Note: the PDK is modified. The flow below ran on ASAP7 with modified .lib files, in which the cells' delays, pin capacitances and power were randomly rescaled. The results are therefore not those of the original ASAP7. The other PDK files (.lef, .gds, wire RC) are unchanged.

## src/rtl/lvds_7to1_tx_framer.sv

```systemverilog
// 7:1 LVDS transmit framer: clock-lane pattern plus four data lanes carrying
// training, blanking guard, then VESA/JEIDA-mapped RGB pixels with sync/DE.
module lvds_7to1_tx_framer #(
  parameter logic [6:0] CLK_PT     = 7'b1100011,
  parameter logic [6:0] TRAIN_WORD = 7'b1010101,
  parameter int         TRAIN_LEN  = 1024,
  parameter int         GUARD_LEN  = 4,
  parameter bit         MAP_JEIDA  = 1'b0
) (
  input  logic        clk,
  input  logic        rst,
  input  logic        tx_enable,
  input  logic        train_req,
  input  logic        pix_valid,
  output logic        pix_ready,
  input  logic [23:0] pix_rgb,
  input  logic        pix_hs,
  input  logic        pix_vs,
  input  logic        pix_de,
  output logic [6:0]  clock_word,
  output logic [6:0]  data_word0,
  output logic [6:0]  data_word1,
  output logic [6:0]  data_word2,
  output logic [6:0]  data_word3,
  output logic        link_up,
  output logic [15:0] underflow_cnt
);

  localparam int          NUM_LANES  = 4;
  localparam logic [15:0] TRAIN_LAST = 16'(TRAIN_LEN - 1);
  localparam logic [15:0] GUARD_LAST = 16'(GUARD_LEN - 1);

  typedef enum logic [1:0] {IDLE, TRAIN, GUARD, RUN} state_t;

  state_t                     state;
  logic [15:0]                cnt;
  logic                       hs_q, vs_q;
  logic [NUM_LANES-1:0][6:0]  pix_map, blank_map, lane_q;
  logic [7:0]                 r, g, b;
  logic                       accept;

  assign {r, g, b} = pix_rgb;
  assign pix_ready = (state == RUN) && tx_enable && !train_req;
  assign accept    = pix_ready && pix_valid;

  assign data_word0 = lane_q[0];
  assign data_word1 = lane_q[1];
  assign data_word2 = lane_q[2];
  assign data_word3 = lane_q[3];

  // JEIDA puts the colour MSBs on lanes 0-2 so 6-bit sinks can ignore lane 3;
  // VESA puts them on lane 3 instead.
  always_comb begin
    pix_map = '0;
    if (MAP_JEIDA) begin
      pix_map[0] = {g[2], r[7:2]};
      pix_map[1] = {b[3:2], g[7:3]};
      pix_map[2] = {pix_de, pix_vs, pix_hs, b[7:4]};
      pix_map[3] = {1'b0, b[1:0], g[1:0], r[1:0]};
    end else begin
      pix_map[0] = {g[0], r[5:0]};
      pix_map[1] = {b[1:0], g[5:1]};
      pix_map[2] = {pix_de, pix_vs, pix_hs, b[5:2]};
      pix_map[3] = {1'b0, b[7:6], g[7:6], r[7:6]};
    end
    blank_map    = '0;
    blank_map[2] = {1'b0, vs_q, hs_q, 4'b0000};
  end

  always_ff @(posedge clk) begin
    if (rst) begin
      state         <= IDLE;
      cnt           <= '0;
      hs_q          <= 1'b0;
      vs_q          <= 1'b0;
      lane_q        <= '0;
      clock_word    <= '0;
      link_up       <= 1'b0;
      underflow_cnt <= '0;
    end else begin
      clock_word <= CLK_PT;
      link_up    <= (state == RUN);

      // Lane words follow the state of this cycle, one cycle late.
      case (state)
        IDLE:    lane_q <= '0;
        TRAIN:   lane_q <= {NUM_LANES{TRAIN_WORD}};
        GUARD:   lane_q <= blank_map;
        RUN:     lane_q <= accept ? pix_map : blank_map;
        default: lane_q <= '0;
      endcase

      if (accept) begin
        hs_q <= pix_hs;
        vs_q <= pix_vs;
      end

      if (pix_ready && !pix_valid && underflow_cnt != 16'hFFFF)
        underflow_cnt <= underflow_cnt + 16'd1;

      // Transitions; later assignments here override the datapath updates above.
      if (!tx_enable) begin
        state <= IDLE;
        cnt   <= '0;
      end else if (train_req || state == IDLE) begin
        state         <= TRAIN;
        cnt           <= '0;
        hs_q          <= 1'b0;
        vs_q          <= 1'b0;
        underflow_cnt <= '0;
      end else begin
        case (state)
          TRAIN: begin
            if (cnt == TRAIN_LAST) begin
              state <= GUARD;
              cnt   <= '0;
            end else begin
              cnt <= cnt + 16'd1;
            end
          end
          GUARD: begin
            if (cnt == GUARD_LAST) begin
              state <= RUN;
              cnt   <= '0;
            end else begin
              cnt <= cnt + 16'd1;
            end
          end
          default: state <= state;
        endcase
      end
    end
  end

endmodule

```

## config.mk

```make
export PLATFORM = asap7
export DESIGN_NAME = lvds_7to1_tx_framer
export DESIGN_NICKNAME = d
export VERILOG_FILES = /design/src/rtl/lvds_7to1_tx_framer.sv
export SDC_FILE = /design/constraint.sdc
export NUM_CORES = 1
export LEC_CHECK = 0
export BUFFER_PORTS_ARGS = -buffer_cell BUFx2_ASAP7_75t_R
export CAP_MARGIN = 20
export CORE_AREA = 1 1 12.6 8.2
export CORNER = TC
export CTS_CLUSTER_SIZE = 8
export DETAILED_ROUTE_END_ITERATION = 16
export DIE_AREA = 0 0 13.6 9.2
export PLACE_DENSITY_LB_ADDON = 0.08
export SYNTH_ARGS = -nofsm -noshare
export SYNTH_HDL_FRONTEND = slang
export SYNTH_SLANG_ARGS = --single-unit
export TC_NLDM_LIB_FILES = /design/modified/asap7sc7p5t_AO_RVT_TT_nldm_211120.lib /design/modified/asap7sc7p5t_INVBUF_RVT_TT_nldm_220122.lib /design/modified/asap7sc7p5t_OA_RVT_TT_nldm_211120.lib /design/modified/asap7sc7p5t_SIMPLE_RVT_TT_nldm_211120.lib /design/modified/asap7sc7p5t_SEQ_RVT_TT_nldm_220123.lib
export TNS_END_PERCENT = 10
```

## constraint.sdc

```tcl
# times in ps, capacitances in fF
create_clock -name clk -period 579 [get_ports clk]
set_input_delay 57.9 -clock clk [delete_from_list [all_inputs] [get_ports clk]]
set_output_delay 57.9 -clock clk [all_outputs]
set_load 0.5 [all_outputs]
```

## asap7_excerpts/config.mk

```make
# Excerpt of asap7/config.mk
# A value set with ?= is a default, which the design's own settings replace.
export DONT_USE_CELLS          = *x1p*_ASAP7* *xp*_ASAP7*
export DONT_USE_CELLS          += SDF* ICG*
export IO_PLACER_H             ?= M4
export IO_PLACER_V             ?= M5
export PLACE_DENSITY ?= 0.60
export MIN_ROUTING_LAYER       ?= M2
export MIN_CLK_ROUTING_LAYER   ?= M4
export MAX_ROUTING_LAYER       ?= M7
```

## asap7_excerpts/tech.lef

```lef
# Excerpt of asap7/lef/asap7_tech_1x_201209.lef
LAYER M1
  TYPE ROUTING ;
  DIRECTION VERTICAL ;
  PITCH 0.036 ;
  WIDTH 0.018 ;
END M1
LAYER M2
  TYPE ROUTING ;
  DIRECTION HORIZONTAL ;
  WIDTH 0.018 ;
  PITCH 0.045 0.036 ;
END M2
LAYER M3
  TYPE ROUTING ;
  DIRECTION VERTICAL ;
  PITCH 0.036 ;
  WIDTH 0.018 ;
END M3
LAYER M4
  TYPE ROUTING ;
  DIRECTION HORIZONTAL ;
  PITCH 0.048 ;
  WIDTH 0.024 ;
END M4
LAYER M5
  TYPE ROUTING ;
  DIRECTION VERTICAL ;
  PITCH 0.048 ;
  WIDTH 0.024 ;
END M5
LAYER M6
  TYPE ROUTING ;
  DIRECTION HORIZONTAL ;
  PITCH 0.064 ;
  WIDTH 0.032 ;
END M6
LAYER M7
  TYPE ROUTING ;
  DIRECTION VERTICAL ;
  PITCH 0.064 ;
  WIDTH 0.032 ;
  TYPE ROUTING ;
  DIRECTION VERTICAL ;
END M7
# Excerpt of asap7/lef/asap7sc7p5t_28_R_1x_220121a.lef
SITE asap7sc7p5t
  CLASS CORE ;
  SIZE 0.054 BY 0.270 ;
END asap7sc7p5t
```

## asap7_excerpts/setRC.tcl

```tcl
# Excerpt of asap7/setRC.tcl
# kohm/um and fF/um, for estimates until the routed wires are extracted.
set_layer_rc -layer M2 -resistance 4.62311E-02 -capacitance 1.84542E-01
set_layer_rc -layer M3 -resistance 3.63251E-02 -capacitance 1.53955E-01
set_layer_rc -layer M4 -resistance 2.03083E-02 -capacitance 1.89434E-01
set_layer_rc -layer M5 -resistance 1.93005E-02 -capacitance 1.71593E-01
set_layer_rc -layer M6 -resistance 1.18619E-02 -capacitance 1.76146E-01
set_layer_rc -layer M7 -resistance 1.25311E-02 -capacitance 1.47030E-01
set_wire_rc -signal -resistance 3.23151E-02 -capacitance 1.73323E-01
set_wire_rc -clock -resistance 5.13971E-02 -capacitance 1.44549E-01
```

## asap7_excerpts/modified/cells.lib

```liberty
/* Modified .lib (not the original ASAP7 values) */
/* Excerpt of the modified library that the flow read. Cells: for some kinds of gate, the type with
   the most instances after synthesis of the first run. It also covers part of the worst setup path
   after synthesis of the first run. Some of that path's arcs have their delay table, with only the
   index points near the path's slews and loads. Of an arc's conditions, only those that set its
   delay on the path are kept. The other tables are samples, cut to their first index points. Units
   and nominal conditions, the same in each file, are given once. Other cells, attributes and tables
   are omitted. */
/* /design/modified/asap7sc7p5t_AO_RVT_TT_nldm_211120.lib (modified) */
library (asap7sc7p5t_AO_RVT_TT_nldm_211120) {
  delay_model : table_lookup;
  capacitive_load_unit (1,ff);
  leakage_power_unit : "1pW";
  time_unit : "1ps";
  voltage_unit : "1V";
  nom_voltage : 0.7;
  lu_table_template (delay_template_7x7_x1) {
    variable_1 : input_net_transition;
    variable_2 : total_output_net_capacitance;
  }
  cell (AO21x1_ASAP7_75t_R) {
    area : 0.08748;
    leakage_power () {
      value : 224.466;
    }
    pin (Y) {
      direction : output;
      function : "(A1 * A2) + (B)";
      max_capacitance : 46.08;
      timing () {
        related_pin : "A1";
        timing_sense : positive_unate;
        timing_type : combinational;
        cell_rise (delay_template_7x7_x1) {
          index_1 ("5, 10");
          index_2 ("0.72, 1.44");
          values ( \
            "23.5599, 28.1841", \
            "25.1254, 29.7473" \
          );
        }
      }
    }
    pin (A1) {
      direction : input;
      capacitance : 0.539344;
    }
    pin (A2) {
      direction : input;
      capacitance : 0.552919;
    }
    pin (B) {
      direction : input;
      capacitance : 0.553615;
    }
  }
}
/* /design/modified/asap7sc7p5t_INVBUF_RVT_TT_nldm_220122.lib (modified) */
library (asap7sc7p5t_INVBUF_RVT_TT_nldm_211120) {
  lu_table_template (delay_template_7x7_x1) {
    variable_1 : input_net_transition;
    variable_2 : total_output_net_capacitance;
  }
  power_lut_template (power_template_7x7_x1) {
    variable_1 : input_transition_time;
    variable_2 : total_output_net_capacitance;
  }
  cell (BUFx2_ASAP7_75t_R) {
    area : 0.0729;
    leakage_power () {
      value : 231.924;
    }
    pin (Y) {
      direction : output;
      function : "A";
      max_capacitance : 92.16;
    }
    pin (A) {
      direction : input;
      capacitance : 0.45948;
    }
  }
  cell (BUFx6f_ASAP7_75t_R) {
    area : 0.1458;
    pin (Y) {
      direction : output;
      function : "A";
      max_capacitance : 184.32;
      timing () {
        related_pin : "A";
        timing_sense : positive_unate;
        timing_type : combinational;
        cell_fall (delay_template_7x7_x1) {
          index_1 ("20, 40, 80");
          index_2 ("2.88, 5.76, 11.52");
          values ( \
            "39.5443, 43.6708, 50.6789", \
            "50.7291, 55.0603, 62.3119", \
            "66.176, 70.8907, 78.4449" \
          );
        }
      }
    }
    pin (A) {
      direction : input;
      capacitance : 1.03447;
    }
  }
  cell (INVx1_ASAP7_75t_R) {
    area : 0.04374;
    leakage_power () {
      value : 65.9949;
    }
    pin (Y) {
      direction : output;
      function : "!A";
      max_capacitance : 46.08;
      timing () {
        related_pin : "A";
        timing_sense : negative_unate;
        timing_type : combinational;
        cell_rise (delay_template_7x7_x1) {
          index_1 ("5, 10, 20");
          index_2 ("0.72, 1.44, 2.88");
          values ( \
            "12.9854, 18.5015, 29.2819", \
            "16.3548, 21.8379, 32.5483", \
            "21.7952, 28.705, 39.7894" \
          );
        }
      }
      internal_power () {
        related_pin : "A";
        rise_power (power_template_7x7_x1) {
          index_1 ("5, 10");
          index_2 ("0.72, 1.44, 2.88");
          values ( \
            "0.0838874, 0.0860823, 0.0875651", \
            "0.0802035, 0.0822742, 0.0829083" \
          );
        }
      }
    }
    pin (A) {
      direction : input;
      capacitance : 0.52074;
    }
  }
}
/* /design/modified/asap7sc7p5t_OA_RVT_TT_nldm_211120.lib (modified) */
library (asap7sc7p5t_OA_RVT_TT_nldm_211120) {
  lu_table_template (delay_template_7x7_x1) {
    variable_1 : input_net_transition;
    variable_2 : total_output_net_capacitance;
  }
  cell (OA211x2_ASAP7_75t_R) {
    area : 0.11664;
    leakage_power () {
      value : 302.632;
    }
    pin (Y) {
      direction : output;
      function : "(A1 * B * C) + (A2 * B * C)";
      max_capacitance : 92.16;
      timing () {
        related_pin : "A1";
        timing_sense : positive_unate;
        timing_type : combinational;
        cell_rise (delay_template_7x7_x1) {
          index_1 ("5, 10");
          index_2 ("1.44, 2.88");
          values ( \
            "42.1997, 48.9156", \
            "44.4599, 51.1842" \
          );
        }
      }
    }
    pin (A1) {
      direction : input;
      capacitance : 0.458806;
    }
    pin (A2) {
      direction : input;
      capacitance : 0.485894;
    }
    pin (B) {
      direction : input;
      capacitance : 0.370183;
    }
    pin (C) {
      direction : input;
      capacitance : 0.380187;
    }
  }
}
/* /design/modified/asap7sc7p5t_SIMPLE_RVT_TT_nldm_211120.lib (modified) */
library (asap7sc7p5t_SIMPLE_RVT_TT_nldm_211120) {
  lu_table_template (delay_template_7x7_x1) {
    variable_1 : input_net_transition;
    variable_2 : total_output_net_capacitance;
  }
  power_lut_template (power_template_7x7_x1) {
    variable_1 : input_transition_time;
    variable_2 : total_output_net_capacitance;
  }
  cell (AND2x4_ASAP7_75t_R) {
    area : 0.1458;
    pin (Y) {
      direction : output;
      function : "(A * B)";
      max_capacitance : 184.32;
      timing () {
        related_pin : "B";
        timing_sense : positive_unate;
        timing_type : combinational;
        cell_rise (delay_template_7x7_x1) {
          index_1 ("10, 20");
          index_2 ("2.88, 5.76");
          values ( \
            "28.0487, 33.0251", \
            "32.4942, 37.458" \
          );
        }
      }
    }
    pin (A) {
      direction : input;
      capacitance : 0.828484;
    }
    pin (B) {
      direction : input;
      capacitance : 0.798998;
    }
  }
  cell (AND3x1_ASAP7_75t_R) {
    area : 0.08748;
    leakage_power () {
      value : 167.262;
    }
    pin (Y) {
      direction : output;
      function : "(A * B * C)";
      max_capacitance : 46.08;
      internal_power () {
        related_pin : "C";
        rise_power (power_template_7x7_x1) {
          index_1 ("5, 10");
          index_2 ("0.72, 1.44, 2.88");
          values ( \
            "0.10288, 0.107368, 0.112192", \
            "0.0994972, 0.103779, 0.108632" \
          );
        }
      }
    }
    pin (A) {
      direction : input;
      capacitance : 0.477702;
    }
    pin (B) {
      direction : input;
      capacitance : 0.447942;
    }
    pin (C) {
      direction : input;
      capacitance : 0.447355;
    }
  }
  cell (NAND2x1_ASAP7_75t_R) {
    area : 0.08748;
    leakage_power () {
      value : 127.73;
    }
    pin (Y) {
      direction : output;
      function : "(!A) + (!B)";
      max_capacitance : 46.08;
      timing () {
        related_pin : "A";
        timing_sense : negative_unate;
        timing_type : combinational;
        cell_rise (delay_template_7x7_x1) {
          index_1 ("5, 10");
          index_2 ("0.72, 1.44");
          values ( \
            "13.4902, 17.3437", \
            "15.7203, 19.7002" \
          );
        }
      }
    }
    pin (A) {
      direction : input;
      capacitance : 0.772343;
    }
    pin (B) {
      direction : input;
      capacitance : 0.772458;
    }
  }
  cell (NOR2x1_ASAP7_75t_R) {
    area : 0.08748;
    leakage_power () {
      value : 153.457;
    }
    pin (Y) {
      direction : output;
      function : "(!A * !B)";
      max_capacitance : 46.08;
      timing () {
        related_pin : "A";
        timing_sense : negative_unate;
        timing_type : combinational;
        cell_rise (delay_template_7x7_x1) {
          index_1 ("5, 10");
          index_2 ("0.72, 1.44, 2.88");
          values ( \
            "9.8759, 12.8614, 18.7428", \
            "11.4759, 14.4849, 20.3969" \
          );
        }
      }
    }
    pin (A) {
      direction : input;
      capacitance : 0.941278;
    }
    pin (B) {
      direction : input;
      capacitance : 0.956149;
    }
  }
  cell (OR3x1_ASAP7_75t_R) {
    area : 0.08748;
    leakage_power () {
      value : 131.386;
    }
    pin (Y) {
      direction : output;
      function : "(A) + (B) + (C)";
      max_capacitance : 46.08;
    }
    pin (A) {
      direction : input;
      capacitance : 0.520528;
    }
    pin (B) {
      direction : input;
      capacitance : 0.486695;
    }
    pin (C) {
      direction : input;
      capacitance : 0.486946;
    }
  }
  cell (OR5x1_ASAP7_75t_R) {
    area : 0.11664;
    pin (Y) {
      direction : output;
      function : "(A) + (B) + (C) + (D) + (E)";
      max_capacitance : 46.08;
      timing () {
        related_pin : "E";
        timing_sense : positive_unate;
        timing_type : combinational;
        cell_fall (delay_template_7x7_x1) {
          index_1 ("20, 40");
          index_2 ("1.44, 2.88, 5.76");
          values ( \
            "64.0585, 72.8672, 87.2169", \
            "67.9841, 76.7803, 91.1282" \
          );
        }
      }
    }
    pin (A) {
      direction : input;
      capacitance : 0.454662;
    }
    pin (B) {
      direction : input;
      capacitance : 0.413307;
    }
    pin (C) {
      direction : input;
      capacitance : 0.411845;
    }
    pin (D) {
      direction : input;
      capacitance : 0.4124;
    }
    pin (E) {
      direction : input;
      capacitance : 0.445231;
    }
  }
  cell (TIELOx1_ASAP7_75t_R) {
    area : 0.04374;
    leakage_power () {
      value : 3.31118;
    }
    pin (L) {
      direction : output;
      function : "0";
    }
  }
  cell (XNOR2x1_ASAP7_75t_R) {
    area : 0.17496;
    pin (Y) {
      direction : output;
      function : "(A * B) + (!A * !B)";
      max_capacitance : 46.08;
      timing () {
        related_pin : "A";
        timing_sense : positive_unate;
        timing_type : combinational;
        when : "B";
        cell_fall (delay_template_7x7_x1) {
          index_1 ("20, 40");
          index_2 ("2.88, 5.76, 11.52");
          values ( \
            "38.4806, 49.2501, 70.6248", \
            "45.6155, 56.5716, 78.1345" \
          );
        }
      }
    }
    pin (A) {
      direction : input;
      capacitance : 1.59554;
    }
    pin (B) {
      direction : input;
      capacitance : 1.59217;
    }
  }
  cell (XOR2x2_ASAP7_75t_R) {
    area : 0.16038;
    leakage_power () {
      value : 268.01;
    }
    pin (Y) {
      direction : output;
      function : "(A * !B) + (!A * B)";
      max_capacitance : 92.16;
      timing () {
        related_pin : "B";
        timing_sense : negative_unate;
        timing_type : combinational;
        when : "A";
        cell_rise (delay_template_7x7_x1) {
          index_1 ("20, 40, 80");
          index_2 ("1.44, 2.88");
          values ( \
            "49.816, 54.8189", \
            "57.5727, 62.6625", \
            "68.6421, 73.6423" \
          );
        }
      }
    }
    pin (A) {
      direction : input;
      capacitance : 0.966879;
    }
    pin (B) {
      direction : input;
      capacitance : 1.02063;
    }
  }
}
/* /design/modified/asap7sc7p5t_SEQ_RVT_TT_nldm_220123.lib (modified) */
library (asap7sc7p5t_SEQ_RVT_TT_nldm_220123) {
  lu_table_template (delay_template_7x7) {
    variable_1 : input_net_transition;
    variable_2 : total_output_net_capacitance;
  }
  power_lut_template (passive_power_template_7x1) {
    variable_1 : input_transition_time;
  }
  cell (DFFHQNx1_ASAP7_75t_R) {
    area : 0.2916;
    leakage_power () {
      value : 337.713;
    }
    pin (QN) {
      direction : output;
      function : "IQN";
      max_capacitance : 46.08;
      timing () {
        related_pin : "CLK";
        timing_sense : non_unate;
        timing_type : rising_edge;
        cell_fall (delay_template_7x7) {
          index_1 ("5, 10, 20");
          index_2 ("0.72, 1.44");
          values ( \
            "71.7265, 79.994", \
            "74.4738, 82.7391", \
            "79.6426, 87.9103" \
          );
        }
      }
    }
    pin (CLK) {
      direction : input;
      capacitance : 0.436757;
      internal_power () {
        when : "(!D * !QN)";
        fall_power (passive_power_template_7x1) {
          index_1 ("5, 10, 20");
          values ( \
            "0.390209, 0.387875, 0.383864" \
          );
        }
      }
    }
    pin (D) {
      direction : input;
      capacitance : 0.514116;
    }
    ff (IQN,IQNN) {
      clocked_on : "CLK";
      next_state : "!D";
    }
  }
}
```

(results with the modified .lib)
; Word level (Yosys, flattened, before mapping)
; Cells that the tools add are included.
[totals]
reg_bits = 72
out_inout_bits = 53
word_cells = 59
[classes]
add_sub_neg = 2
n_eq_ne = 10
mux = 19
bitwise = 1
reduce_logical = 15
[op_table]
columns = operator, count
row1 = $pmux 28 s4, 1
row2 = $mux 16, 5
row3 = $add 16x1->16 const B, 2
row4 = $pmux 16 s2, 1
row5 = $mux 27, 1
row6 = $eq 16x10->1 const B, 1
row7 = $eq 16x2->1 const B, 1
row8 = $ne 16x16->1 const B, 1
row9 = $mux 1, 7
row10 = $mux 7, 1
row11 = $ne 3x3->1 const B, 2
row12 = $reduce_and 3->1, 2
row13 = $logic_and 1x1->1, 5
row14 = $eq 2x2->1 const B, 2
row15 = $mux 2, 2
row16 = $ne 2x2->1 const B, 2
row17 = $pmux 2 s2, 1
row18 = $reduce_bool 3->1, 1
row19 = $reduce_or 3->1, 1
row20 = $eq 2x1->1 const B, 1
row21 = $logic_not 1->1, 2
row22 = $logic_not 2->1, 1
row23 = $reduce_bool 2->1, 1
row24 = $reduce_or 2->1, 1
row25 = other kinds (2), 2

; Longest topological paths before layout
; Gate-level depths: netlist of the first run.
[logic_depth]
ltp_word = 8
mapped_depth = 8

; Worst setup path before layout of the first run
; No wires, ideal clock.
[synth_path]
path_kind = reg-to-reg
startpoint = register state[0]
endpoint = register cnt[13]
t_arrival_ps = 421.3
required_ps = 547.2
setup_slack_ps = 125.9
path_stages_with_launch = 8
n_path_buf = 2
period_less_slack_ps = 453.1
path_cell_list = DFFHQNx1 -> BUFx6f -> XNOR2x1 -> OR5x1 -> BUFx6f -> OR5x1 -> XOR2x2 -> AND2x4
[synth_via]
elab_chain_cells = 3
word_cells_on_any_way = 7
cone_classes = eq/ne: 2 / mux: 1 / reduce/logical: 4
[synth_lines]
columns = element, line_no
row1 = "start, declared", 35  ; state_t state;
row2 = "start signal, assigned", 129  ; default: state <= state;
row3 = $logic_not 2->1, 105  ; end else if (train_req || state == IDLE) begin
row4 = $logic_or 1x1->1, 105
row5 = $reduce_or 3->1 (no line), n/a
row6 = "end signal, assigned", 118  ; cnt <= cnt + 16'd1;
row7 = "end signal, assigned", 126  ; cnt <= cnt + 16'd1;
row8 = "end, declared", 36  ; logic [15:0] cnt;
; Several ways; a longest one is shown, not always the timed one.
; A chain may end at the register's enable or synchronous reset.

; Worst setup path after layout of the first run
[layout_path]
startpoint = register state[1]
endpoint = output pix_ready
[layout_via]
elab_chain_cells = 3
[layout_lines]
columns = element, line_no
row1 = $eq 2x2->1, 43  ; assign pix_ready = (state == RUN) && tx_enable && !train_req;
row2 = $logic_and 1x1->1 (2 in series), 43
row3 = "end, declared", 15  ; output logic pix_ready,
; Every way passes these cells.

; Cells and area after synthesis of the first run, for the excerpt's cell types
[synth_cells_by_type]
columns = cell, count, total_area_um2
row1 = DFFHQNx1, 66, 19.246
row2 = INVx1, 56, 2.449
row3 = AND3x1, 28, 2.449
row4 = BUFx2, 23, 1.677
row5 = AO21x1, 16, 1.400
row6 = OR3x1, 12, 1.050
row7 = NAND2x1, 11, 0.962
row8 = NOR2x1, 10, 0.875
row9 = OA211x2, 8, 0.933
row10 = XOR2x2, 6, 0.962
row11 = OR5x1, 6, 0.700
row12 = BUFx6f, 4, 0.583
row13 = AND2x4, 2, 0.292
row14 = XNOR2x1, 1, 0.175
row15 = TIELOx1, 1, 0.044
row16 = types not in the excerpt (14), 83, 8.748
row17 = total, 333, 42.544

; Cell delays on the worst setup path before layout of the first run
; No wires, ideal clock.
[synth_launch]
path_kind = reg-to-reg
launch_clock_arrival_ps = 0.0
[synth_path_arcs]
columns = cell, pins, edge_in_out, in_slew_ps, fanout, load_cap_fF, arc_delay_ps
row1 = DFFHQNx1, CLK to QN, rise to fall, 0.0, 1, 1.03, 72.6
row2 = BUFx6f, A to Y, fall to fall, 33.9, 10, 7.44, 53.7
row3 = XNOR2x1, A to Y, fall to fall, 25.8, 6, 4.30, 45.9
row4 = OR5x1, B to Y, fall to fall, 53.8, 1, 1.03, 63.5
row5 = BUFx6f, A to Y, fall to fall, 23.3, 9, 5.58, 45.3
row6 = OR5x1, E to Y, fall to fall, 21.1, 2, 1.45, 64.3
row7 = XOR2x2, B to Y, fall to rise, 27.1, 1, 0.80, 50.3
row8 = AND2x4, B to Y, rise to rise, 13.9, 1, 0.51, 25.7
[synth_capture]
t_arrival_ps = 421.3
required_ps = 547.2
setup_slack_ps = 125.9

(results with the modified .lib)
==> results of run 1 <==
worst min-delay path by stage:
stage | from | to | cells past startpoint | slack [ps]
after floorplan | pix_rgb[17] | data_word0[1] | 1 | 59
after global placement | pix_rgb[23] | data_word3[1] | 2 | 92
after detailed placement | pix_rgb[19] | data_word0[3] | 2 | 93
after CTS | pix_valid | data_word2[5] | 3 | 11
after global routing | pix_valid | vs_q | 3 | 7
final | pix_valid | data_word2[5] | 3 | 13
registers in the layout, summed over array words and instances (netlist names), 2 cells and up:
name,cells
data_word1,7
cnt,16
state,2
data_word3,7
data_word0,7
underflow_cnt,16
data_word2,7
cell families after synthesis:
group | share of synthesized area
AND/OR/NAND/NOR | 0.280
buffers and inverters | 0.113
flip-flops | 0.452
AO/OA/AOI/OAI | 0.112
XOR/XNOR | 0.0418
other | 0.00103
layout make-up:
class | instances | share of cell area
tie | 3 | 0.00246
tap | 52 | 0.0284
timing repair buffer | 128 | 0.176
multi-input combinational | 182 | 0.346
clock inverter | 3 | 0.00437
sequential | 66 | 0.361
clock buffer | 12 | 0.0358
inverter | 56 | 0.0459
power by group through the flow:
stage               clock network (uW)  registers (uW)  logic, uW
floorplan                            0            96.3       6.05
global placement                     0            96.6       10.3
detailed placement                   0            96.6       10.3
CTS                               94.7            92.4       14.0
global route                      98.8            92.4       14.9
finish                            93.3            92.4       14.0
cell usage in the layout (no fill, tap or decap), types with 2 or more instances in the layout:
cell and instances:
OAI21x1 7, OR2x2 11, AND5x1 2, XOR2x2 6
BUFx4 9, AOI21x1 7, NOR3x1 4, BUFx2 124
INVx1 56, BUFx3 4, OR4x1 7, OR3x1 12
OR5x1 6, OA21x2 5, AND2x2 24, AND2x4 2
BUFx24 2, DFFHQNx1 66, AO21x1 16, XNOR2x2 4
AND3x1 28, OA211x2 8, NAND2x1 11, NOR2x1 10
TIELOx1 3, AND4x1 8, INVx3 2
per-layer routing:
metal	up-vias	GRT usage	routed length (um)
M4	55	0.0398	99
M2	1577	0.203	350
M1	1291	-	-
M3	189	0.135	334
M6	0	0	0
M5	0	0.0305	37
M7	-	0	0
through the flow:
step / total power [uW] / utilization / setup WS [ps] / instance area [um2]
after floorplan: 102 / - / 126 / 42.6
after global placement: 107 / 0.592 / 107 / 48.1
after detailed placement: 107 / 0.592 / 101 / 48.1
after CTS: 201 / 0.657 / 87.3 / 53.3
after global routing: 206 / 0.657 / 72.3 / 53.3
final: 200 / 0.657 / 92.8 / 53.3
what timing repair did:
| action | 4_1_cts | 5_1_grt |
|---|---|---|
| setup buffers | 0 | 0 |
| hold buffers | 43 | 0 |
| resized for setup | 0 | 0 |
| endpoints found under the hold margin | 31 | 0 |
worst min-delay path, cell delays in order:
cell and delay, ps:
BUFx2 33, NAND2x1 19, OA211x2 54
==> flow_metrics.py, run 1 <==
metrics = {
    "timing": {
        "fin_tns_setup_ps": 0,
        "clock_skew_ps": 7.66,
        "slew_violations": 0,
        "fin_crit_sh": 0.840,
        "final-hold-violation-count": 0,
        "worst_slew_pin_slew_ps": 135,
        "rsz0062_at_grt": "no",
        "min_period_ps": 486,
        "whs_ps": 13.4,
        "max-slew-margin-rel": 0.579,
        "clock.fmax_mhz": 2060,
        "setup_violations": 0,
    },
    "finish": {
        "fin_cells": 502,
        "nets": 478,
        "fillCellCount": 419,
        "seq_area_um2": 19.2,
        "drive_gt1_frac": 0.456,
        "diodes": 0,
        "multi_input_area_um2": 18.5,
        "syn2layout_area_growth_pct": 25.4,
    },
    "yosys": {
        "yosysWarnings": 1,
        "netlist_area_um2": 42.5,
        "netlist.area_leader.share": 0.452,
        "synth_async_sr_flop_share": 0,
        "yosys.area.top_type": "DFFHQNx1",
        "syn_inst": 333,
        "yosys.cell_types.count": 29,
        "synth-seq-area-share": 0.452,
        "synth_ff_type": "DFFHQNx1",
        "syn_area_per_cell_um2": 0.128,
        "yosysMostFrequentCell": "DFFHQNx1",
        "ys_ff_latch": 66,
        "yosys-top-cells-area": "DFFHQNx1 45%, AND3x1 5.8%, INVx1 5.8%",
        "synthTopCellsByCount": "66 x DFFHQNx1, 56 x INVx1, 28 x AND3x1, 24 x AND2x2, 23 x BUFx2",
    },
    "setup_path": {
        "r2r-start": "state[0]",
        "end_kind": "output pin",
        "critPathTopFamily": "buffers and inverters",
        "cp_slowest_cell": "DFFHQNx1",
        "crit_buf_inv": 2,
        "required_ps": 521,
        "endpoint": "pix_ready",
        "cp_data_arrival_time_ps": 428,
        "reg2regPathDepth": 5,
        "crit_type": "reg2out",
        "path_depth": 4,
        "critical_path.startpoint_type": "register",
        "critPathMaxFanout": 22,
        "cp_cell_sequence": "BUFx3 -> NOR2x1 -> AND3x1 -> BUFx2",
        "max_stage_delay_ps": 104,
        "reg2reg_slack_ps": 97,
        "r2r_end": "cnt[13]",
        "critPathLaunch": "state[1]",
    },
    "power_and_ir_drop": {
        "cellLeakagePower_uw": 0.0800,
        "p_comb_frac": 0.070,
        "p_int_uw": 148,
        "swShare": 0.260,
        "power.density_mw_per_mm2": 3750,
        "netSwitchingPower_uw": 52.0,
        "ir_drop_uv": 1550,
        "p_seq_frac": 0.463,
        "p_clk_frac": 0.467,
    },
    "die": {
        "dieArea_um2": 125,
        "die_w_um": 13.6,
        "core-area_um2": 81.1,
        "die_height_um": 9.20,
        "ios": 85,
        "row_count": 26,
        "start_util": 0.524,
    },
    "min_path": {
        "hold_path.class": "in2reg",
    },
    "cts": {
        "cts-buffers-inserted": 9,
        "clkSinkCount": 66,
        "clk_latency_ps": 122,
        "cts-root-buf": "BUFx4",
        "clockBufferDepth": 2,
        "cts_tree": "built",
        "h-tree-depth": 3,
        "clkTransAtPathRegs_ps": 40,
    },
    "placement": {
        "gp_congestion": 0.525,
        "dpl.hpwl_um": 607,
        "dp_cells": 444,
        "port_buffers": 81,
    },
    "grt": {
        "grt-ovfl-total": 0,
        "grt_start_max_net_pins": 24,
        "grt_pass1_vias": 2827,
        "grt_pass1_wl_mm": 1.30,
        "grt_use_total": 0.0825,
    },
    "detailed_routing": {
        "dr.pass1.iters": 2,
        "drc_errors": 0,
        "ant_nets": 0,
        "vias": 3112,
        "drtIter0Drc": 58,
        "wl_per_cell_um": 1.64,
        "drt-total-wl_um": 821,
        "viasPerCell": 6.20,
    },
    "outcome": {
        "status": "completed",
    },
    "run": {
        "maxCapViolCount": 0,
    },
}
No activity file was read; power rests on OpenSTA's default activity.
==> run 2: changes to the inputs <==
--- a/config.mk
+++ b/config.mk
@@ -7,11 +7,11 @@
 export LEC_CHECK = 0
 export BUFFER_PORTS_ARGS = -buffer_cell BUFx2_ASAP7_75t_R
 export CAP_MARGIN = 20
-export CORE_AREA = 1 1 12.6 8.2
+export CORE_AREA = 1 1 13.2 8.6
 export CORNER = TC
 export CTS_CLUSTER_SIZE = 8
 export DETAILED_ROUTE_END_ITERATION = 16
-export DIE_AREA = 0 0 13.6 9.2
+export DIE_AREA = 0 0 14.2 9.6
 export PLACE_DENSITY_LB_ADDON = 0.08
 export SYNTH_ARGS = -nofsm -noshare
 export SYNTH_HDL_FRONTEND = slang
==> constraint.sdc (replaced) <==
# times in ps, capacitances in fF
create_clock -name clk -period 405 [get_ports clk]
set_input_delay 40.5 -clock clk [delete_from_list [all_inputs] [get_ports clk]]
set_output_delay 40.5 -clock clk [all_outputs]
set_load 0.5 [all_outputs]
(results with the modified .lib)
==> run 2 against run 1 <==
Effect of this change: first-iteration DRC count down 17%; cell area rose by 7.3%; sequential power is 43% higher; critical path depth grew 1; hold slack got worse by 8.2 ps; sequential share of layout area down 2.4 points; utilization down 1.2 points; wire length is 6.6% higher; largest cell class unchanged; highest routed layer unchanged; global-route usage fell by 0.22 points; clock power is 43% higher.
==> flow_metrics.py, run 2 (synthesis gave the netlist of run 1 again) <==
metrics = {
    "grt": {
        "grt_pass1_wl_mm": 1.37,
        "grt_pass1_vias": 3006,
        "grt-ovfl-total": 0,
        "grt_use_total": 0.0803,
        "grt_start_max_net_pins": 24,
    },
    "power_and_ir_drop": {
        "ir_drop_uv": 1540,
        "cellLeakagePower_uw": 0.0921,
        "swShare": 0.265,
        "power.density_mw_per_mm2": 5040,
        "netSwitchingPower_uw": 76.3,
        "p_clk_frac": 0.462,
        "p_comb_frac": 0.080,
        "p_int_uw": 212,
        "p_seq_frac": 0.457,
    },
    "detailed_routing": {
        "viasPerCell": 5.81,
        "drt-total-wl_um": 875,
        "drc_errors": 0,
        "ant_nets": 0,
        "wl_per_cell_um": 1.59,
        "dr.pass1.iters": 3,
        "vias": 3195,
        "drtIter0Drc": 48,
    },
    "min_path": {
        "holdCritStartpoint": "pix_rgb[19]",
        "hold_path.class": "in2reg",
    },
    "finish": {
        "nets": 524,
        "drive_gt1_frac": 0.512,
        "reg.largest.list": "cnt: 16 flops, underflow_cnt: 16 flops",
        "most-common-layout-cells": "140 x BUFx2, 66 x DFFHQNx1, 53 x INVx1",
        "syn2layout_area_growth_pct": 34.5,
        "diodes": 0,
        "postLayoutCoreUtil": 0.646,
        "stdcell_area_um2": 57.2,
        "layout_commonest_cell": "BUFx2",
    },
    "die": {
        "start_util": 0.480,
        "row_count": 27,
        "die_w_um": 14.2,
        "core-area_um2": 88.6,
        "ios": 85,
        "dieArea_um2": 136,
        "die_height_um": 9.60,
    },
    "cts": {
        "clkTransAtPathRegs_ps": 40,
        "clkSinkCount": 66,
        "cts_tree": "built",
        "cts-buffers-inserted": 9,
        "clk_latency_ps": 122,
        "cts-root-buf": "BUFx4",
        "h-tree-depth": 3,
        "clockBufferDepth": 2,
    },
    "timing": {
        "min_period_ps": 404,
        "fin_crit_sh": 0.997,
        "clock_skew_ps": 7.55,
        "slew_violations": 0,
        "max-slew-margin-rel": 0.722,
        "rsz0062_at_grt": "yes",
        "final-hold-violation-count": 0,
        "clock.fmax_mhz": 2480,
        "setup_violations": 0,
        "worst_slew_pin_slew_ps": 88.9,
    },
    "run": {
        "maxCapViolCount": 0,
    },
    "placement": {
        "port_buffers": 81,
        "dpl.hpwl_um": 639,
        "gp_congestion": 0.544,
        "place_area_um2": 50.6,
    },
    "outcome": {
        "status": "completed",
    },
    "setup_path": {
        "required_ps": 530,
        "cp_data_arrival_time_ps": 529,
        "max_stage_delay_ps": 122,
        "cp_cell_sequence": "OR2x2 -> OR5x1 -> OR3x2 -> OA211x2 -> AO21x2",
        "r2r-start": "state[0]",
        "cp_slowest_cell": "DFFHQNx1",
        "critPathLaunch": "state[0]",
        "critical_path.startpoint_type": "register",
        "crit_type": "reg2reg",
        "end_kind": "register",
        "critPathMaxFanout": 8,
    },
}
==> run 2: changes by cell type in the layout (fill, tap and decap cells not counted) <==
cell,before,now
INVx4,1,2
INVx3,2,1
BUFx2,124,140
BUFx3,4,35
INVx2,0,3
BUFx4f,1,0
INVx1,56,53
==> run 2: final timing paths <==
kind | to | slack (ps) | depth (start not counted)
setup / recovery | underflow_cnt[14] | 1 | 5
setup reg to reg | underflow_cnt[14] | 1 | 5
hold reg to reg | underflow_cnt[11] | 101 | 1
hold / removal | data_word0[3] | 5 | 4
==> run 2: final cells by class <==
cell class                 instances  area [um2]
tie                                3       0.131
inverter                          56        2.49
tap                               54        1.57
timing repair buffer             174        13.2
fill                             486        31.4
clock buffer                      12        1.87
multi-input combinational        182        18.5
sequential                        66        19.2
clock inverter                     3       0.248
==> run 2: worst max-delay path, delay by kind of cell (launching register included) <==
kind / cells / cell delay (ps)
flops: 1 / 122
compound gates: 2 / 95
simple gates: 3 / 191
==> run 2: through the flow <==
step	TNS, ps	hold slack [ps]	worst slack [ps]	std cells	total power, uW
after global placement	0	74.6	0.0630	474	154
after detailed placement	-5.61	74.8	-3.13	474	154
final	0	5.21	1.10	550	288
after floorplan	-361	41.8	-48.1	335	146
after CTS	-2.69	0.310	-2.69	538	289
after global routing	-71.4	0.107	-8.84	550	298
==> run 2: timing repair <==
action	in CTS	in global routing
resized for setup	1	3
hold buffers	48	11
endpoints found under the setup margin	5	16
pin swaps	9	6
setup buffers	1	1
endpoints found under the hold margin	36	11
==> run 2: power by group through the flow <==
stage          Clock, uW  Sequential [uW]  Combinational [uW]
2_1_floorplan          0              138                8.63
3_3_place_gp           0              138                15.8
3_5_place_dp           0              138                15.8
4_1_cts              135              132                21.7
5_1_grt              141              132                24.7
6_report             133              132                23.2
==> run 2: metal layers <==
layer	track usage	vias up	routed length (um)
M7	0	-	0
M5	0.0307	0	47
M1	-	1384	-
M2	0.202	1588	394
M3	0.126	173	331
M6	0	0	0
M4	0.0389	50	101
==> run 3: changes to the inputs <==
--- a/config.mk
+++ b/config.mk
@@ -5,13 +5,14 @@
 export SDC_FILE = /design/constraint.sdc
 export NUM_CORES = 1
 export LEC_CHECK = 0
-export BUFFER_PORTS_ARGS = -buffer_cell BUFx2_ASAP7_75t_R
+export ABC_AREA = 1
 export CAP_MARGIN = 20
-export CORE_AREA = 1 1 13.2 8.6
+export CORE_AREA = 1 1 13.3 8.6
 export CORNER = TC
 export CTS_CLUSTER_SIZE = 8
 export DETAILED_ROUTE_END_ITERATION = 16
-export DIE_AREA = 0 0 14.2 9.6
+export DIE_AREA = 0 0 14.3 9.6
+export DONT_BUFFER_PORTS = 1
 export PLACE_DENSITY_LB_ADDON = 0.08
 export SYNTH_ARGS = -nofsm -noshare
 export SYNTH_HDL_FRONTEND = slang
(results with the modified .lib)
==> run 3 against run 2 <==
Effect of this change: the flow now finishes with violations (negative setup slack); sequential cell count stayed put; first-iteration DRC count rose by 4.2%; via count is 13% higher; critical endpoint is now pix_ready; synthesized cell count increased by 23%; power grew 1.4%; non-clock buffer count fell by 53; count of clock-buffer cells in the layout rose by 1; die area rose by 0.70%; sequential share of layout area shrank 2.7 points.
==> flow_metrics.py, run 3 <==
metrics = {
    "timing": {
        "slew_violations": 0,
        "rsz0062_at_grt": "yes",
        "whs_ps": 7.17,
        "min_period_ps": 418,
        "final-hold-violation-count": 0,
        "clock.fmax_mhz": 2390,
        "clock_skew_ps": 7.44,
        "setup_ws_ps": -13.0,
        "setup_violations": 5,
        "worst_slew_pin_slew_ps": 118,
        "max-slew-margin-rel": 0.632,
        "fin_crit_sh": 1.03,
        "fin_tns_setup_ps": -30.1,
    },
    "finish": {
        "drive_gt1_frac": 0.394,
        "syn2layout_area_growth_pct": 22.9,
        "reg.largest.list": "cnt: 16 flops, underflow_cnt: 16 flops",
        "nets": 560,
        "layout_commonest_cell": "BUFx2",
        "fillCellCount": 413,
        "diodes": 0,
        "most-common-layout-cells": "97 x BUFx2, 66 x INVx1, 64 x DFFHQNx1",
    },
    "setup_path": {
        "max_stage_delay_ps": 137,
        "cp_data_arrival_time_ps": 377,
        "cp_slowest_cell": "DFFHQNx2",
        "critPathLaunch": "state[1]",
        "critPathMaxFanout": 7,
        "crit_type": "reg2out",
        "required_ps": 365,
        "critPathTopFamily": "flip-flops",
        "r2r-start": "state[1]",
        "cp_cell_sequence": "NOR2x2 -> INVx3 -> OR3x1 -> INVx2",
        "crit_buf_inv": 2,
        "critical_path.startpoint_type": "register",
        "end_kind": "output pin",
    },
    "cts": {
        "cts-root-buf": "BUFx4",
        "h-tree-depth": 3,
        "clockBufferDepth": 2,
        "clkSinkCount": 66,
        "clk_latency_ps": 123,
        "cts_tree": "built",
        "cts-buffers-inserted": 9,
        "clkTransAtPathRegs_ps": 41,
    },
    "outcome": {
        "status": "complete, but fails checks",
        "violations": "negative setup slack",
    },
    "power_and_ir_drop": {
        "cellLeakagePower_uw": 0.0911,
        "power.density_mw_per_mm2": 4700,
        "ir_drop_uv": 1840,
    },
    "yosys": {
        "synth-xor-area-share": 0.00950,
        "synth_comb_area_leader": "simple AND/OR/NAND/NOR gates",
        "yosys-top-cells-area": "DFFHQNx1 38%, NOR2x1 11%, NOR3x1 6.3%",
        "netlist.area_leader.share": 0.380,
        "yosysWarnings": 1,
        "synth_ff_type": "DFFHQNx1",
        "synth-compound-area-share": 0.0853,
        "ys_ff_latch": 66,
        "yosys.cell_types.count": 30,
        "netlist_area_um2": 50.6,
        "synth_async_sr_flop_share": 0,
        "synthTopCellsByCount": "67 x INVx1, 66 x DFFHQNx1, 62 x NOR2x1, 35 x NAND2x1, 25 x AND2x2",
        "syn_area_per_cell_um2": 0.123,
        "yosys.area.top_type": "DFFHQNx1",
        "synth-seq-area-share": 0.380,
        "yosysMostFrequentCell": "INVx1",
        "syn_inst": 411,
        "synth_fa_ha_area_frac": 0,
        "yosys.area_share.simple": 0.411,
    },
    "die": {
        "ios": 85,
        "die_height_um": 9.60,
        "core-area_um2": 89.4,
        "dieArea_um2": 137,
        "die_w_um": 14.3,
        "start_util": 0.566,
        "row_count": 27,
    },
    "detailed_routing": {
        "vias": 3609,
        "wl_per_cell_um": 1.72,
        "ant_nets": 0,
        "viasPerCell": 6.15,
        "dr.pass1.iters": 4,
        "drt-total-wl_mm": 1.01,
        "drc_errors": 0,
        "drtIter0Drc": 50,
    },
    "run": {
        "maxCapViolCount": 0,
    },
    "grt": {
        "grt_pass1_wl_mm": 1.62,
        "grt-ovfl-total": 0,
        "grt_use_total": 0.0938,
        "grt_start_max_net_pins": 30,
        "grt_pass1_vias": 3356,
    },
    "min_path": {
        "hold_path.class": "in2reg",
        "holdCritStartpoint": "train_req",
    },
    "placement": {
        "port_buffers": 0,
        "pre_cts_ws_ps": -10.0,
        "gp_congestion": 0.546,
        "dpl.hpwl_um": 687,
    },
}
[run 3: timing repair]
item / CTS / global route
setup buffers: 2 / 1
endpoints found under the hold margin: 54 / 3
gates resized for setup: 3 / 2
hold buffers: 92 / 3
pin swaps: 2 / 2
setup endpoints to repair: 12 / 17
[run 3: logic make-up (layout without fill, tap and decap cells)]
kind of cell | count (synthesis) | count (layout)
other | 1 | 3
AO/OA/AOI/OAI | 42 | 42
XOR/XNOR | 3 | 3
buffers and inverters | 100 | 220
AND/OR/NAND/NOR | 199 | 199
flip-flops | 66 | 66
[run 3: cell type report]
| cell class | count | area (um2) | area share |
|---|---|---|---|
| Clock buffer | 13 | 1.94 | 0.0312 |
| Clock inverter | 3 | 0.233 | 0.00375 |
| Inverter | 83 | 4.02 | 0.0647 |
| Multi-Input combinational cell | 244 | 25.6 | 0.412 |
| Sequential cell | 66 | 19.3 | 0.310 |
| Tap cell | 54 | 1.57 | 0.0253 |
| Tie cell | 3 | 0.131 | 0.00211 |
| Timing Repair Buffer | 121 | 9.43 | 0.152 |
[run 3: through the flow]
stage | instances | instance area [um2] | utilization | total power, uW
after detailed placement | 473 | 52.7 | 0.590 | 150
after CTS | 583 | 61.8 | 0.692 | 293
after floorplan | 413 | 50.7 | - | 148
final | 587 | 62.2 | 0.696 | 292
after global placement | 473 | 52.7 | 0.590 | 150
after global routing | 587 | 62.2 | 0.696 | 302
[run 3: worst paths after layout]
kind | end | slack, ps | depth (start not counted)
min reg2reg | underflow_cnt[15] | 90 | 1
max reg2reg | vs_q | -6 | 7
min | underflow_cnt[10] | 7 | 5
max | pix_ready | -13 | 4
[run 3: power breakdown]
group	switching, uW	internal (uW)
Combinational	11.5	12.5
Sequential	1.02	131
Clock	67.0	69.2
Total	79.5	213
[run 3: layer usage]
| metal | routed length [um] | GRT usage | up-vias |
|---|---|---|---|
| M1 | - | - | 1482 |
| M2 | 450 | 0.231 | 1873 |
| M3 | 408 | 0.164 | 217 |
| M4 | 116 | 0.0392 | 37 |
| M5 | 32 | 0.0239 | 0 |
| M6 | 0 | 0 | 0 |
| M7 | 0 | 0 | - |
[run 3: tightest hold or removal path, stage by stage]
cell     delay [ps]
AO21x1           20
NAND2x1          12
NAND2x1          19
BUFx6f           49
NOR3x1           20
